**config.mk**
```make
export PLATFORM = asap7
export DESIGN_NAME = axis_fork_route_ctrl
export DESIGN_NICKNAME = d
export VERILOG_FILES = /design/src/rtl/axis_fork_route_ctrl.sv
export SDC_FILE = /design/constraint.sdc
export NUM_CORES = 1
export LEC_CHECK = 0
export ABC_AREA = 1
export CORE_MARGIN = 1.5
export CORE_UTILIZATION = 39
export CORNER = BC
export CTS_BUF_LIST = BUFx16f_ASAP7_75t_R
export DETAILED_ROUTE_END_ITERATION = 16
export DONT_BUFFER_PORTS = 1
export MAX_ROUTING_LAYER = M5
export PLACE_DENSITY = 0.56
export SETUP_SLACK_MARGIN = 2.0
export SYNTH_ARGS = -nofsm -noshare
export SYNTH_HDL_FRONTEND = slang
export SYNTH_SLANG_ARGS = --single-unit
```
**constraint.sdc**
```tcl
# times in ps, capacitances in fF
create_clock -name clk -period 200 [get_ports clk]
set_input_delay 20 -clock clk [delete_from_list [all_inputs] [get_ports clk]]
set_output_delay 20 -clock clk [all_outputs]
set_load 2 [all_outputs]
```
**src/rtl/axis_fork_route_ctrl.sv**
```systemverilog
// ---------------------------------------------------------------------------
// axis_fork_route_ctrl
//  Per-packet route controller for an M_COUNT-port AXI-Stream fork arbiter.
//  It sits on the upstream handshake and drives the arbiter's oen, fork_enable
//  and single_mask. That configuration is held constant for a whole
//  tlast-delimited packet. In fork mode each packet goes to every enabled
//  port. In single mode each packet goes to one enabled port, chosen
//  round-robin. Only handshakes pass through this block; data bypasses it.
//
//  Ports
//   clk, rst_n    rising-edge clock, synchronous active-low reset
//   cfg_oen       requested output-enable mask (sampled at packet start)
//   cfg_fork      1 = broadcast, 0 = round-robin single (sampled at start)
//   up_tvalid     upstream tvalid
//   up_tlast      upstream tlast
//   up_tready     upstream tready, gated by the XFER state (combinational)
//   arb_tvalid    tvalid to the arbiter, gated by XFER (combinational)
//   arb_tready    tready from the arbiter
//   oen           latched enable mask
//   fork_enable   latched mode
//   single_mask   one-hot target in single mode, 0 in fork mode
//   busy          high in SETUP or XFER
//   pkt_count     completed packets, wraps
//   err_no_dest   sticky, set when a packet waits while cfg_oen is zero
// ---------------------------------------------------------------------------
module axis_fork_route_ctrl #(
   parameter int unsigned M_COUNT   = 3,
   parameter int unsigned CNT_WIDTH = 16
) (
   input  logic                 clk,
   input  logic                 rst_n,
   input  logic [M_COUNT-1:0]   cfg_oen,
   input  logic                 cfg_fork,
   input  logic                 up_tvalid,
   input  logic                 up_tlast,
   output logic                 up_tready,
   output logic                 arb_tvalid,
   input  logic                 arb_tready,
   output logic [M_COUNT-1:0]   oen,
   output logic                 fork_enable,
   output logic [M_COUNT-1:0]   single_mask,
   output logic                 busy,
   output logic [CNT_WIDTH-1:0] pkt_count,
   output logic                 err_no_dest
);

   localparam int unsigned IDX_W = (M_COUNT > 1) ? $clog2(M_COUNT) : 1;

   localparam logic [1:0] ST_IDLE  = 2'd0;
   localparam logic [1:0] ST_SETUP = 2'd1;
   localparam logic [1:0] ST_XFER  = 2'd2;

   logic [1:0]           state_q,       state_d;
   logic [M_COUNT-1:0]   oen_q,         oen_d;
   logic                 fork_q,        fork_d;
   logic [M_COUNT-1:0]   single_mask_q, single_mask_d;
   logic                 busy_q,        busy_d;
   logic [CNT_WIDTH-1:0] pkt_count_q,   pkt_count_d;
   logic                 err_q,         err_d;
   logic [IDX_W-1:0]     rr_last_q,     rr_last_d;

   logic                 rr_found;
   logic [IDX_W-1:0]     rr_idx;
   logic                 in_xfer;
   logic                 last_hs;

   // Next round-robin target: first enabled port after rr_last, wrapping.
   always_comb begin
      rr_found = 1'b0;
      rr_idx   = '0;
      for (int unsigned i = 1; i <= M_COUNT; i++) begin
         if (!rr_found && cfg_oen[IDX_W'((32'(rr_last_q) + i) % M_COUNT)]) begin
            rr_found = 1'b1;
            rr_idx   = IDX_W'((32'(rr_last_q) + i) % M_COUNT);
         end
      end
   end

   // Handshake gating: beats only move in XFER, once configuration is stable.
   assign in_xfer    = (state_q == ST_XFER);
   assign up_tready  = arb_tready & in_xfer;
   assign arb_tvalid = up_tvalid & in_xfer;
   assign last_hs    = in_xfer & up_tvalid & arb_tready & up_tlast;

   // Next-state and registered-output logic.
   always_comb begin
      state_d       = state_q;
      oen_d         = oen_q;
      fork_d        = fork_q;
      single_mask_d = single_mask_q;
      pkt_count_d   = pkt_count_q;
      err_d         = err_q;
      rr_last_d     = rr_last_q;

      case (state_q)
         ST_IDLE: begin
            if (up_tvalid) begin
               if (cfg_oen == '0) begin
                  err_d = 1'b1;
               end else begin
                  oen_d  = cfg_oen;
                  fork_d = cfg_fork;
                  if (cfg_fork) begin
                     single_mask_d = '0;
                  end else begin
                     single_mask_d = M_COUNT'(1) << rr_idx;
                     rr_last_d     = rr_idx;
                  end
                  state_d = ST_SETUP;
               end
            end
         end
         ST_SETUP: state_d = ST_XFER;
         ST_XFER: begin
            if (last_hs) begin
               pkt_count_d = pkt_count_q + CNT_WIDTH'(1);
               state_d     = ST_IDLE;
            end
         end
         default: state_d = ST_IDLE;
      endcase

      busy_d = (state_d != ST_IDLE);
   end

   // State registers; reset abandons any packet in flight.
   always_ff @(posedge clk) begin
      if (!rst_n) begin
         state_q       <= ST_IDLE;
         oen_q         <= '0;
         fork_q        <= 1'b0;
         single_mask_q <= '0;
         busy_q        <= 1'b0;
         pkt_count_q   <= '0;
         err_q         <= 1'b0;
         rr_last_q     <= IDX_W'(M_COUNT - 1);
      end else begin
         state_q       <= state_d;
         oen_q         <= oen_d;
         fork_q        <= fork_d;
         single_mask_q <= single_mask_d;
         busy_q        <= busy_d;
         pkt_count_q   <= pkt_count_d;
         err_q         <= err_d;
         rr_last_q     <= rr_last_d;
      end
   end

   assign oen         = oen_q;
   assign fork_enable = fork_q;
   assign single_mask = single_mask_q;
   assign busy        = busy_q;
   assign pkt_count   = pkt_count_q;
   assign err_no_dest = err_q;

endmodule
```
# Word-level counts from Yosys, hierarchy flattened
# Index checks and enable logic that the tools add are counted.
# totals
ff_bits	29
input_bits	9
elab_cells	54
# op_classes
add_sub_neg	4
n_div	3
magnitude_cmp	3
eq_ne	2
n_shift	1
n_mux	16
bitwise	6
n_reduce_logical	11
# op_table
operator	count
remainder unit 32 x 2 -> 32 bit, second input constant	3
adder 16 x 1 -> 16 bit, second input constant	1
two-way mux 2 bit	6
< comparator 2 x 3 -> 1 bit, second input constant	3
adder 2 x 2 -> 3 bit, second input constant	2
binary-select mux 1 bit (select 2 bit)	3
one-hot mux 2 bit (3 select lines)	1
AND reduction 3 bit	2
two-way mux 1 bit	5
bitwise AND 1 bit	4
AND reduction 4 bit	1
adder 2 x 1 -> 3 bit, second input constant	1
zero test 3 bit	1
two-way mux 3 bit	1
<< shifter 1 x 2 -> 3 bit, first input constant	1
== test 2 x 1 -> 1 bit, second input constant	1
== test 2 bit, second input constant	1
logical AND 1 bit	2
zero test 1 bit	2
zero test 2 bit	1
inverter 1 bit	2
AND reduction 2 bit	1
nonzero test 2 bit	1

# Logic depth before layout (Yosys ltp)
# Gate-level depths: netlist of the first run.
# logic_depth
ltp_word	13
depth_mapped	8
depth_no_buf	8

# Worst setup path after synthesis of the first run
# No wires, ideal clock.
# synth_path
path_kind	reg-to-reg
start	reg state_q[0]
end	reg pkt_count_q[5] (netlist: pkt_count[5])
arrival_time_ps	158.0
setup_slack_ps	26.8
stages_incl_launch_ff	9
n_path_buf	0
path_cell_list	DFFHQNx1 INVx2 NOR2x1 AND3x2 NAND2x2 NOR2x1 NAND2x1 NAND2x1 AND3x2
# synth_between
elab_chain_cells	5
# synth_lines
item	line_no	rtl
start: declaration	53	logic [1:0] state_q, state_d;
start signal: assignment	138	state_q <= state_d;
== test 2 bit (*)	80, 95	
bitwise AND 1 bit (3 in a row)	83	assign last_hs = in_xfer & up_tvalid & arb_tready & up_tlast;
AND reduction 2 bit (no source line) (*)	--	
end signal: assignment	143	pkt_count_q <= pkt_count_d;
end: declaration	58	logic [CNT_WIDTH-1:0] pkt_count_q, pkt_count_d;
# Every way passes the cells marked *; elsewhere a longest branch is shown, timed or not.
# A chain may end at the register's enable or synchronous reset.

# Final worst setup path of the first run
# Ends and elaborated chain as after synthesis.

==> implementation parameters, run 1 <==
Parameter                              Value

Floorplan
  Area of the core region ... 55.1 um2
  X dimension of the die ... 10.6 um
  Height of the die ... 10.6 um
  Total die area ... 112 um2
  Rows ... 27
  I/O pin count ... 36
  Initial core utilization ... 40.8%

Critical path
  Worst setup path class ... reg -> reg
  Crit. Startpoint ... state_q[0]
  Termination of the worst setup path ... pkt_count[5]
  Number of cells traversed by the worst register-to-register path ... 8
  Reg2reg setup slack ... 21 ps
  Highest-delay cell along the critical path ... DFFHQNx1_ASAP7_75t_R
  Data required time of the worst path ... 221 ps
  Worst reg2reg startpoint ... state_q[0]
  Cell-by-cell trace of the critical path ... INVx2 > NOR2x1 > AND3x2 > NAND2x2 > NOR2x1 > NAND2x1 > NAND2x1 > AND3x2
  CP Max Fanout ... 5
  Largest stage delay, worst path ... 49 ps
  Crit path launch type ... flip-flop
  R2r endpoint ... pkt_count[5]
  Arr. time, crit path ... 199 ps
  CP Capture Type ... flip-flop

STA
  Fin worst setup slack ... 21.4 ps
  Setup-violating endpoint count in the final report ... 0
  Fin. Hold Viols ... 0
  Relative slew slack ... 74.8%
  Max Fclk ... 5600 MHz
  Fin crit period ... 179 ps
  Slew of the pin with the lowest slew margin ... 80.7 ps
  Worst-case hold slack ... 3.36 ps
  Skew final ... 1.69 ps
  TNS Setup ... 0 ps
  Fin. max-slew vios ... 0
  Final Cycle Share ... 89.3%
  RSZ-0062 raised after global routing ... no

Min path
  Hold_sp ... rst_n
  Worst min-delay path class ... in -> reg

Yosys
  Flip-flop cell with the highest count after synthesis ... DFFHQNx1_ASAP7_75t_R
  Number of nets in the synthesized netlist ... 198
  Mean Syn Cell Area ... 0.119 um2
  Synth unique cells ... 25
  Post-Syn Instances ... 189
  Fraction of registers with async set or reset after synthesis ... 0%
  Cell taking the most area after synthesis ... DFFHQNx1_ASAP7_75t_R
  Warning count from the yosys run ... 1
  Post-synthesis instance area ... 22.5 um2
  Post-synthesis sequential element count ... 29
  Cell types occupying the most area after synthesis ... DFFHQNx1_ASAP7_75t_R (38%), NOR2x1_ASAP7_75t_R (8.6%), NAND2x1_ASAP7_75t_R (7.4%)
  Area fraction of the dominant cell type after synthesis ... 37.6%
  Sequential-to-total area share from yosys stat ... 37.6%

Global route
  Global Route Usage Sum ... 6.35%
  Vias in the first global route ... 1427
  Global route overflow ... 0
  Wire length of the first global-routing pass ... 686 um
  Largest net degree at the start of global routing ... 18

CTS
  Clock tree buffer depth ... 2
  Post-CTS Hold Buffers ... 1
  Clock tree from TritonCTS ... built
  Number of clock sinks ... 29
  H-tree levels ... 2
  Resized cells post-CTS ... 0
  Inserted Clock Buffers ... 5
  Post-CTS setup buffers ... 0
  Worst-path clk slew ... 7 ps
  Clock root cell ... BUFx16f_ASAP7_75t_R
  Later-pin clock latency in the skew report ... 31 ps

Run status
  Run status ... completed

Cells and area
  Area Growth Syn to Fin ... 14.1%
  Count of filler cells inserted in the layout ... 300
  Most used cells in the layout excluding fill and tap cells ... INVx1_ASAP7_75t_R (33), DFFHQNx1_ASAP7_75t_R (29), NOR2x1_ASAP7_75t_R (22), NAND2x1_ASAP7_75t_R (19), AO21x1_ASAP7_75t_R (12)
  Post-route standard cell area excluding fillers ... 25.6 um2
  Number of antenna diodes ... 0
  Most common cell after layout, fill and taps aside ... INVx1_ASAP7_75t_R
  Fraction of final layout cells sized beyond drive strength 1 ... 23.1%
  Total number of nets in the final design ... 203

Power and ir drop
  Power per standard cell area ... 24200 mW/mm2
  Power Total ... 0.621 mW
  Leakage power ... 15.2 nW
  Worst IR drop on VDD ... 0.00597 V

Drt
  Antenna-violating nets left ... 0
  Routed wire per std cell ... 1.73 um
  Starting DRC count in detailed routing ... 9
  Routed Wire Length ... 431 um
  # DRC ... 0
  Average vias per placed instance ... 5.72
  DRT Pass-1 Iters ... 4
  Via count ... 1424

Placed design
  Count of input and output buffers ... 0
  Weighted congestion at the end of routability-driven global placement ... 0.529
  Post-detail-place hpwl ... 340 um
  Post-placement cell area ... 23.8 um2
  Worst slack after detailed placement ... 18.6 ps

Flow run
  MaxCap Viol Count ... 0
## how the worst min path moves through the flow
stage	depth (start not counted)	slack, ps	end
final	1	3	fork_enable
after global routing	1	2	fork_enable
after CTS	1	2	fork_enable
after detailed placement	2	22	pkt_count[8]
after global placement	2	22	pkt_count[8]
after floorplan	2	36	err_no_dest
## cell usage after synthesis, types with 2 or more instances
library cell and instances:
NAND2x1_ASAP7_75t_R 19, INVx1_ASAP7_75t_R 30, NOR2x2_ASAP7_75t_R 3, AO21x1_ASAP7_75t_R 12, NOR3x1_ASAP7_75t_R 4, AND3x1_ASAP7_75t_R 9
BUFx2_ASAP7_75t_R 3, OR4x1_ASAP7_75t_R 2, NAND3x1_ASAP7_75t_R 5, DFFHQNx1_ASAP7_75t_R 29, NOR2x1_ASAP7_75t_R 22, INVx2_ASAP7_75t_R 10
OAI21x1_ASAP7_75t_R 3, NAND2x2_ASAP7_75t_R 2, OA21x2_ASAP7_75t_R 8, AOI21x1_ASAP7_75t_R 6, AND4x1_ASAP7_75t_R 3, AND3x2_ASAP7_75t_R 3
AND2x2_ASAP7_75t_R 10
## state kept, by name (all words and copies together), names as in the netlist
signal       flops
pkt_count       16
single_mask      3
err_no_dest      1
state_q          2
busy             1
rr_last_q        2
fork_enable      1
oen              3
## metrics by stage
step | util, % | std cells
after global routing | 46.5 | 249
after floorplan | - | 189
after CTS | 46.5 | 249
final | 46.5 | 249
after detailed placement | 43.2 | 240
after global placement | 43.2 | 240
## worst max-delay path, delay by kind of cell, from the launching register on
family	cells	cell delay [ps]
flip-flops	1	49
buffers and inverters	1	10
AND/OR/NAND/NOR	7	108
## area by class of cell
| cell class | instances | area (um2) | area share [%] |
|---|---|---|---|
| clock buffer | 5 | 1.60 | 6.26 |
| inverter | 40 | 1.90 | 7.39 |
| multi-input combinational | 117 | 11.9 | 46.4 |
| sequential | 29 | 8.46 | 33.0 |
| timing repair buffer | 1 | 0.0729 | 0.284 |
| tap | 54 | 1.57 | 6.14 |
| clock inverter | 3 | 0.131 | 0.512 |
## logic make-up after synthesis
kind of cell	synth area share, %
buffers and inverters	9.41
AO/OA/AOI/OAI	14.3
flip-flops	37.6
AND/OR/NAND/NOR	38.7
## report_power, final
part	total [mW]	internal, mW	switching [mW]	leakage, nW
clock network	0.331	0.230	0.101	1.68
logic	0.0545	0.0205	0.0340	8.77
registers	0.236	0.231	0.00464	4.73
total	0.621	0.482	0.140	15.2
## layer usage
layer,routed length (um),GRT usage [%],up-vias
M1,-,-,606
M2,158,9.21,726
M3,205,9.89,62
M4,38,2.78,30
M5,29,1.98,0
M6,0,-,0
M7,0,-,-
Note: power is estimated with default switching activity, not from simulation.
==> inputs of run 2 (changes only) <==
--- a/config.mk
+++ b/config.mk
@@ -5,11 +5,12 @@
 export SDC_FILE = /design/constraint.sdc
 export NUM_CORES = 1
 export LEC_CHECK = 0
-export ABC_AREA = 1
+export ABC_AREA = 0
 export CORE_MARGIN = 1.5
 export CORE_UTILIZATION = 39
 export CORNER = BC
 export CTS_BUF_LIST = BUFx16f_ASAP7_75t_R
+export CTS_CLUSTER_SIZE = 28
 export DETAILED_ROUTE_END_ITERATION = 16
 export DONT_BUFFER_PORTS = 1
 export MAX_ROUTING_LAYER = M5
==> implementation parameters, run 2 <==
Parameter                              Value

Floorplan
  Initial core utilization ... 39.9% (was 40.8%)
  Rows ... 26 (was 27)
  Area of the core region ... 50.0 um2 (was 55.1 um2)
  I/O pin count ... 36 (unchanged)
  X dimension of the die ... 10.2 um (was 10.6 um)
  Height of the die ... 10.2 um (was 10.6 um)
  Total die area ... 103 um2 (was 112 um2)

Min path
  Worst min-delay path class ... in -> reg (unchanged)

Yosys
  Fraction of registers with async set or reset after synthesis ... 0% (unchanged)
  Mean Syn Cell Area ... 0.125 um2 (was 0.119 um2)
  Synth unique cells ... 28 (was 25)
  Dominant combinational cell family by area after synthesis ... simple AND/OR/NAND/NOR gates (unchanged)
  Fraction of the mapped netlist area in adder cells ... 0% (unchanged)
  XOR/XNOR Fraction of Synth Area ... 1.61% (was 0%)
  Top cells by count, synth ... INVx1_ASAP7_75t_R (33), DFFHQNx1_ASAP7_75t_R (29), AND3x1_ASAP7_75t_R (11), OR3x1_ASAP7_75t_R (11), AND2x2_ASAP7_75t_R (9) (was INVx1_ASAP7_75t_R (30), DFFHQNx1_ASAP7_75t_R (29), NOR2x1_ASAP7_75t_R (22), NAND2x1_ASAP7_75t_R (19), AO21x1_ASAP7_75t_R (12))
  Warning count from the yosys run ... 1 (unchanged)
  Sequential-to-total area share from yosys stat ... 42.4% (was 37.6%)
  Area fraction of the dominant cell type after synthesis ... 42.4% (was 37.6%)
  Post-Syn Instances ... 159 (was 189)
  Number of nets in the synthesized netlist ... 168 (was 198)
  Basic-gate share of the synthesized area counting and, or, nand and nor cells ... 29.8% (was 38.7%)
  Complex-gate fraction of the synthesized area ... 17.8% (was 14.3%)
  Post-synthesis instance area ... 19.9 um2 (was 22.5 um2)
  Cell with the most instances after synthesis ... INVx1_ASAP7_75t_R (unchanged)
  Cell taking the most area after synthesis ... DFFHQNx1_ASAP7_75t_R (unchanged)
  Cell types occupying the most area after synthesis ... DFFHQNx1_ASAP7_75t_R (42%), INVx1_ASAP7_75t_R (7.2%), AND3x1_ASAP7_75t_R (4.8%) (was DFFHQNx1_ASAP7_75t_R (38%), NOR2x1_ASAP7_75t_R (8.6%), NAND2x1_ASAP7_75t_R (7.4%))
  Post-synthesis sequential element count ... 29 (unchanged)
  Flip-flop cell with the highest count after synthesis ... DFFHQNx1_ASAP7_75t_R (unchanged)

Power and ir drop
  Leakage power ... 14.8 nW (was 15.2 nW)
  Power Total ... 0.660 mW (was 0.621 mW)
  Power per standard cell area ... 27400 mW/mm2 (was 24200 mW/mm2)
  Worst IR drop on VDD ... 0.00736 V (was 0.00597 V)

Cells and area
  Share of the core filled with cells in the final layout ... 48.2% (was 46.5%)
  Count of filler cells inserted in the layout ... 274 (was 300)
  Fraction of final layout cells sized beyond drive strength 1 ... 26.4% (was 23.1%)
  Area Growth Syn to Fin ... 20.8% (was 14.1%)
  Post-route standard cell area excluding fillers ... 24.1 um2 (was 25.6 um2)
  Total number of nets in the final design ... 182 (was 203)
  Area of combinational cells with multiple inputs ... 9.81 um2 (was 11.9 um2)
  Flip-flop count of the largest register after layout ... 16 (unchanged)
  Sequential cell area ... 8.46 um2 (unchanged)
  Number of non-filler instances in the completed layout ... 226 (was 249)
  Number of antenna diodes ... 0 (unchanged)
  Most used cells in the layout excluding fill and tap cells ... INVx1_ASAP7_75t_R (33), DFFHQNx1_ASAP7_75t_R (29), AND3x1_ASAP7_75t_R (11), OR3x1_ASAP7_75t_R (11), AND2x2_ASAP7_75t_R (9) (was INVx1_ASAP7_75t_R (33), DFFHQNx1_ASAP7_75t_R (29), NOR2x1_ASAP7_75t_R (22), NAND2x1_ASAP7_75t_R (19), AO21x1_ASAP7_75t_R (12))
  Most common cell after layout, fill and taps aside ... INVx1_ASAP7_75t_R (unchanged)

Drt
  Routed Wire Length ... 410 um (was 431 um)
  Antenna-violating nets left ... 0 (unchanged)
  # DRC ... 0 (unchanged)
  Routed wire per std cell ... 1.81 um (was 1.73 um)
  DRT Pass-1 Iters ... 3 (was 4)
  Via count ... 1453 (was 1424)
  Detail Route M3 WL ... 171 um (was 205 um)
  M2 Routed Length ... 164 um (was 158 um)
  Length of routed M4 wiring ... 45 um (was 38 um)
  Average vias per placed instance ... 6.43 (was 5.72)
  Starting DRC count in detailed routing ... 62 (was 9)

Critical path
  Arr. time, crit path ... 207 ps (was 199 ps)
  CP Capture Type ... flip-flop (unchanged)
  Worst setup path class ... reg -> reg (unchanged)
  Crit path launch type ... flip-flop (unchanged)
  Data required time of the worst path ... 227 ps (was 221 ps)
  CP Max Fanout ... 5 (unchanged)

STA
  Fin crit period ... 180 ps (was 179 ps)
  RSZ-0062 raised after global routing ... no (unchanged)
  TNS Setup ... 0 ps (unchanged)
  Final Cycle Share ... 90.1% (was 89.3%)
  Fin. Hold Viols ... 0 (unchanged)
  Slew of the pin with the lowest slew margin ... 59.9 ps (was 80.7 ps)
  Worst-case hold slack ... 3.02 ps (was 3.36 ps)
  Fin. max-slew vios ... 0 (unchanged)
  Max Fclk ... 5550 MHz (was 5600 MHz)
  Skew final ... 1.72 ps (was 1.69 ps)
  Relative slew slack ... 81.3% (was 74.8%)
  Fin worst setup slack ... 19.9 ps (was 21.4 ps)
  Setup-violating endpoint count in the final report ... 0 (unchanged)

CTS
  Resized cells post-CTS ... 0 (unchanged)
  H-tree levels ... 2 (unchanged)
  Post-CTS Hold Buffers ... 3 (was 1)
  Clock root cell ... BUFx16f_ASAP7_75t_R (unchanged)
  Inserted Clock Buffers ... 5 (unchanged)
  Clock tree buffer depth ... 2 (unchanged)
  Clock tree from TritonCTS ... built (unchanged)
  Number of clock sinks ... 29 (unchanged)
  Post-CTS setup buffers ... 0 (unchanged)
  Worst-path clk slew ... 8 ps (was 7 ps)
  Later-pin clock latency in the skew report ... 31 ps (about the same)

Flow run
  MaxCap Viol Count ... 0 (unchanged)

Global route
  Global Route Usage Sum ... 6.67% (was 6.35%)
  Largest net degree at the start of global routing ... 16 (was 18)
  Vias in the first global route ... 1407 (was 1427)
  Wire length of the first global-routing pass ... 653 um (was 686 um)
  Global route overflow ... 0 (unchanged)

Placed design
  Post-placement cell area ... 21.8 um2 (was 23.8 um2)
  Post-Place Cells ... 215 (was 240)
  Weighted congestion at the end of routability-driven global placement ... 0.570 (was 0.529)
  Worst slack after detailed placement ... 16.1 ps (was 18.6 ps)
  Count of input and output buffers ... 0 (unchanged)
  Post-detail-place hpwl ... 308 um (was 340 um)

Run status
  Run status ... completed (unchanged)
-- run 2: worst paths after layout --
| kind | startpoint | end | slack (ps) | depth (start not counted) |
|---|---|---|---|---|
| min reg2reg | err_no_dest | err_no_dest | 36 | 1 |
| max reg2reg | pkt_count[1] | pkt_count[13] | 20 | 4 |
| min | rst_n | pkt_count[13] | 3 | 1 |
| max | pkt_count[1] | pkt_count[13] | 20 | 4 |
-- run 2: area by class of cell --
| class | instances | area share (%) |
|---|---|---|
| multi-input combinational | 94 | 40.7 |
| sequential | 29 | 35.1 |
| clock buffer | 6 | 7.99 |
| tap | 52 | 6.29 |
| inverter | 33 | 5.99 |
| timing repair buffer | 10 | 3.45 |
| clock inverter | 2 | 0.484 |
-- run 2: cell families after synthesis --
logic type	after synthesis
AOI/OAI and AO/OA	30
xor gates and xnor gates	2
buffers and inverters	36
and+or+nand+nor	62
DFF	29
-- run 2: critical path: stages (launching register included) --
cell,delay (ps)
DFFHQNx1_ASAP7_75t_R,43
OR4x1_ASAP7_75t_R,35
OR3x1_ASAP7_75t_R,31
OR5x1_ASAP7_75t_R,38
OA211x2_ASAP7_75t_R,28
-- run 2: per-layer routing --
metal | track usage [%] | vias up | part of all wire [%]
M1 | - | 572 | -
M4 | 3.23 | 23 | 11
M5 | 2.26 | 0 | 7.1
M2 | 10.7 | 761 | 40
M7 | - | - | 0
M3 | 9.09 | 97 | 42
M6 | - | 0 | 0
-- run 2: power breakdown --
group	total (mW)	switching, mW	internal, mW	leakage, nW
Clock	0.381	0.106	0.275	2.02
Combinational	0.0441	0.0249	0.0192	8.06
Sequential	0.235	0.00418	0.231	4.73
Total	0.660	0.135	0.525	14.8
==> inputs of run 3 (changes only) <==
--- a/config.mk
+++ b/config.mk
@@ -6,6 +6,7 @@
 export NUM_CORES = 1
 export LEC_CHECK = 0
 export ABC_AREA = 0
+export CORE_ASPECT_RATIO = 1.4
 export CORE_MARGIN = 1.5
 export CORE_UTILIZATION = 39
 export CORNER = BC
@@ -16,6 +17,7 @@
 export MAX_ROUTING_LAYER = M5
 export PLACE_DENSITY = 0.56
 export SETUP_SLACK_MARGIN = 2.0
+export SKIP_LAST_GASP = 1
 export SYNTH_ARGS = -nofsm -noshare
 export SYNTH_HDL_FRONTEND = slang
 export SYNTH_SLANG_ARGS = --single-unit
==> implementation parameters, run 3 (synthesis results as in run 2) <==
Parameter                              Value

Cells and area
  Area Growth Syn to Fin ... 21.3% (was 20.8%)
  Post-route standard cell area excluding fillers ... 24.2 um2 (was 24.1 um2)
  Most common cell after layout, fill and taps aside ... INVx1_ASAP7_75t_R (unchanged)
  Total number of nets in the final design ... 184 (was 182)
  Most used cells in the layout excluding fill and tap cells ... INVx1_ASAP7_75t_R (34), DFFHQNx1_ASAP7_75t_R (29), AND3x1_ASAP7_75t_R (11), OR3x1_ASAP7_75t_R (11), BUFx3_ASAP7_75t_R (10) (was INVx1_ASAP7_75t_R (33), DFFHQNx1_ASAP7_75t_R (29), AND3x1_ASAP7_75t_R (11), OR3x1_ASAP7_75t_R (11), AND2x2_ASAP7_75t_R (9))
  Number of antenna diodes ... 0 (unchanged)
  Sequential cell area ... 8.46 um2 (unchanged)
  Share of the core filled with cells in the final layout ... 49.8% (was 48.2%)
  Flip-flop count of the largest register after layout ... 16 (unchanged)
  Fraction of final layout cells sized beyond drive strength 1 ... 26.3% (was 26.4%)
  Count of filler cells inserted in the layout ... 271 (was 274)
  Area of combinational cells with multiple inputs ... 9.81 um2 (unchanged)

Placed design
  Post-placement cell area ... 22.3 um2 (was 21.8 um2)
  Count of input and output buffers ... 0 (unchanged)
  Weighted congestion at the end of routability-driven global placement ... 0.539 (was 0.570)
  Post-detail-place hpwl ... 325 um (was 308 um)

Global route
  Wire length of the first global-routing pass ... 675 um (was 653 um)
  Largest net degree at the start of global routing ... 16 (unchanged)
  Global Route Usage Sum ... 6.84% (was 6.67%)
  Vias in the first global route ... 1453 (was 1407)
  Global route overflow ... 0 (unchanged)

CTS
  H-tree levels ... 2 (unchanged)
  Inserted Clock Buffers ... 5 (unchanged)
  Number of clock sinks ... 29 (unchanged)
  Worst-path clk slew ... 7 ps (was 8 ps)
  Clock root cell ... BUFx16f_ASAP7_75t_R (unchanged)
  Resized cells post-CTS ... 0 (unchanged)
  Later-pin clock latency in the skew report ... 31 ps (about the same)
  Clock tree from TritonCTS ... built (unchanged)
  Clock tree buffer depth ... 2 (unchanged)

Critical path
  Arr. time, crit path ... 209 ps (was 207 ps)
  Worst reg2reg startpoint ... pkt_count[2] (was pkt_count[1])
  Number of cells traversed by the worst register-to-register path ... 5 (was 4)
  Termination of the worst setup path ... pkt_count[10] (was pkt_count[13])
  Worst setup path class ... reg -> reg (unchanged)
  Crit. Startpoint ... pkt_count[2] (was pkt_count[1])
  Data required time of the worst path ... 218 ps (was 227 ps)
  Reg2reg setup slack ... 9 ps (was 20 ps)
  CP Max Fanout ... 10 (was 5)
  CP Capture Type ... flip-flop (unchanged)
  R2r endpoint ... pkt_count[10] (was pkt_count[13])
  Crit path launch type ... flip-flop (unchanged)

Drt
  Via count ... 1443 (was 1453)
  Routed wire per std cell ... 1.81 um (about the same)
  Antenna-violating nets left ... 0 (unchanged)
  Starting DRC count in detailed routing ... 30 (was 62)
  # DRC ... 0 (unchanged)
  DRT Pass-1 Iters ... 2 (was 3)
  Routed Wire Length ... 426 um (was 410 um)
  Average vias per placed instance ... 6.14 (was 6.43)

STA
  Fin crit period ... 191 ps (was 180 ps)
  Final Cycle Share ... 95.6% (was 90.1%)
  RSZ-0062 raised after global routing ... no (unchanged)
  Setup-violating endpoint count in the final report ... 0 (unchanged)
  Max Fclk ... 5230 MHz (was 5550 MHz)
  Relative slew slack ... 81.6% (was 81.3%)
  Slew of the pin with the lowest slew margin ... 58.9 ps (was 59.9 ps)
  Fin. Hold Viols ... 0 (unchanged)
  Skew final ... 2.26 ps (was 1.72 ps)
  TNS Setup ... 0 ps (unchanged)
  Fin. max-slew vios ... 0 (unchanged)

Floorplan
  Height of the die ... 11.5 um (was 10.2 um)
  Area of the core region ... 48.6 um2 (was 50.0 um2)
  Total die area ... 104 um2 (was 103 um2)
  X dimension of the die ... 9.04 um (was 10.2 um)
  Initial core utilization ... 41.1% (was 39.9%)
  Rows ... 30 (was 26)
  I/O pin count ... 36 (unchanged)

Run status
  Run status ... completed (unchanged)

Power and ir drop
  Leakage power ... 14.9 nW (was 14.8 nW)
  Power Total ... 0.606 mW (was 0.660 mW)
  Power per standard cell area ... 25000 mW/mm2 (was 27400 mW/mm2)
  Worst IR drop on VDD ... 0.00545 V (was 0.00736 V)

Flow run
  MaxCap Viol Count ... 0 (unchanged)

Min path
  Worst min-delay path class ... in -> reg (unchanged)
[run 3: cell count changes in the layout (fill, tap and decap cells not counted), sizes merged]
| cell | before | now |
|---|---|---|
| BUF | 16 | 17 |
[run 3: critical path: stages, from the launching register on]
cell and delay, ps:
DFFHQNx1_ASAP7_75t_R 41, OR4x1_ASAP7_75t_R 36, OR3x1_ASAP7_75t_R 29, BUFx3_ASAP7_75t_R 23
OR5x1_ASAP7_75t_R 35, AOI211x1_ASAP7_75t_R 11
[run 3: layout make-up]
| class | count | share of cell area, % |
|---|---|---|
| Clock inverter | 2 | 0.422 |
| Tap cell | 60 | 7.23 |
| Timing Repair Buffer | 12 | 4.22 |
| Sequential cell | 29 | 35.0 |
| Multi-Input combinational cell | 94 | 40.6 |
| Inverter | 33 | 5.97 |
| Clock buffer | 5 | 6.63 |
[run 3: layer usage]
layer | up-vias | GRT usage (%) | wire length, um
M1 | 575 | - | -
M2 | 765 | 9.55 | 143
M3 | 79 | 11.0 | 220
M4 | 24 | 2.57 | 37
M5 | 0 | 2.42 | 25
M6 | 0 | - | 0
M7 | - | - | 0
[run 3: through the flow]
stage                     setup slack [ps]  hold slack [ps]  std cells
after floorplan                       17.2             20.4        159
after global placement                15.4             22.1        226
after detailed placement              14.0             22.3        226
after CTS                             10.3            0.211        235
after global routing                  5.36            0.493        235
final                                 8.86            0.886        235
[run 3: worst min path at each step]
stage / endpoint / from / depth (start not counted) / slack, ps
2_1_floorplan: state_q[0] / rst_n / 1 / 20
3_3_place_gp: pkt_count[1] / rst_n / 1 / 22
3_5_place_dp: pkt_count[1] / rst_n / 1 / 22
4_1_cts: pkt_count[8] / rst_n / 2 / 0.2
5_1_grt: pkt_count[8] / rst_n / 2 / 0.5
6_report: pkt_count[8] / rst_n / 2 / 0.9
[run 3: report_power, final]
| group | leakage, nW | switching, mW | total (mW) | internal (mW) |
|---|---|---|---|---|
| logic | 8.49 | 0.0245 | 0.0434 | 0.0188 |
| registers | 4.73 | 0.00421 | 0.235 | 0.231 |
| clock network | 1.68 | 0.0982 | 0.327 | 0.229 |
| total | 14.9 | 0.127 | 0.606 | 0.479 |
[run 3: what timing repair did]
item                      CTS  global route
hold endpoints to repair   16             0
hold buffers                2             0
setup buffers               0             0
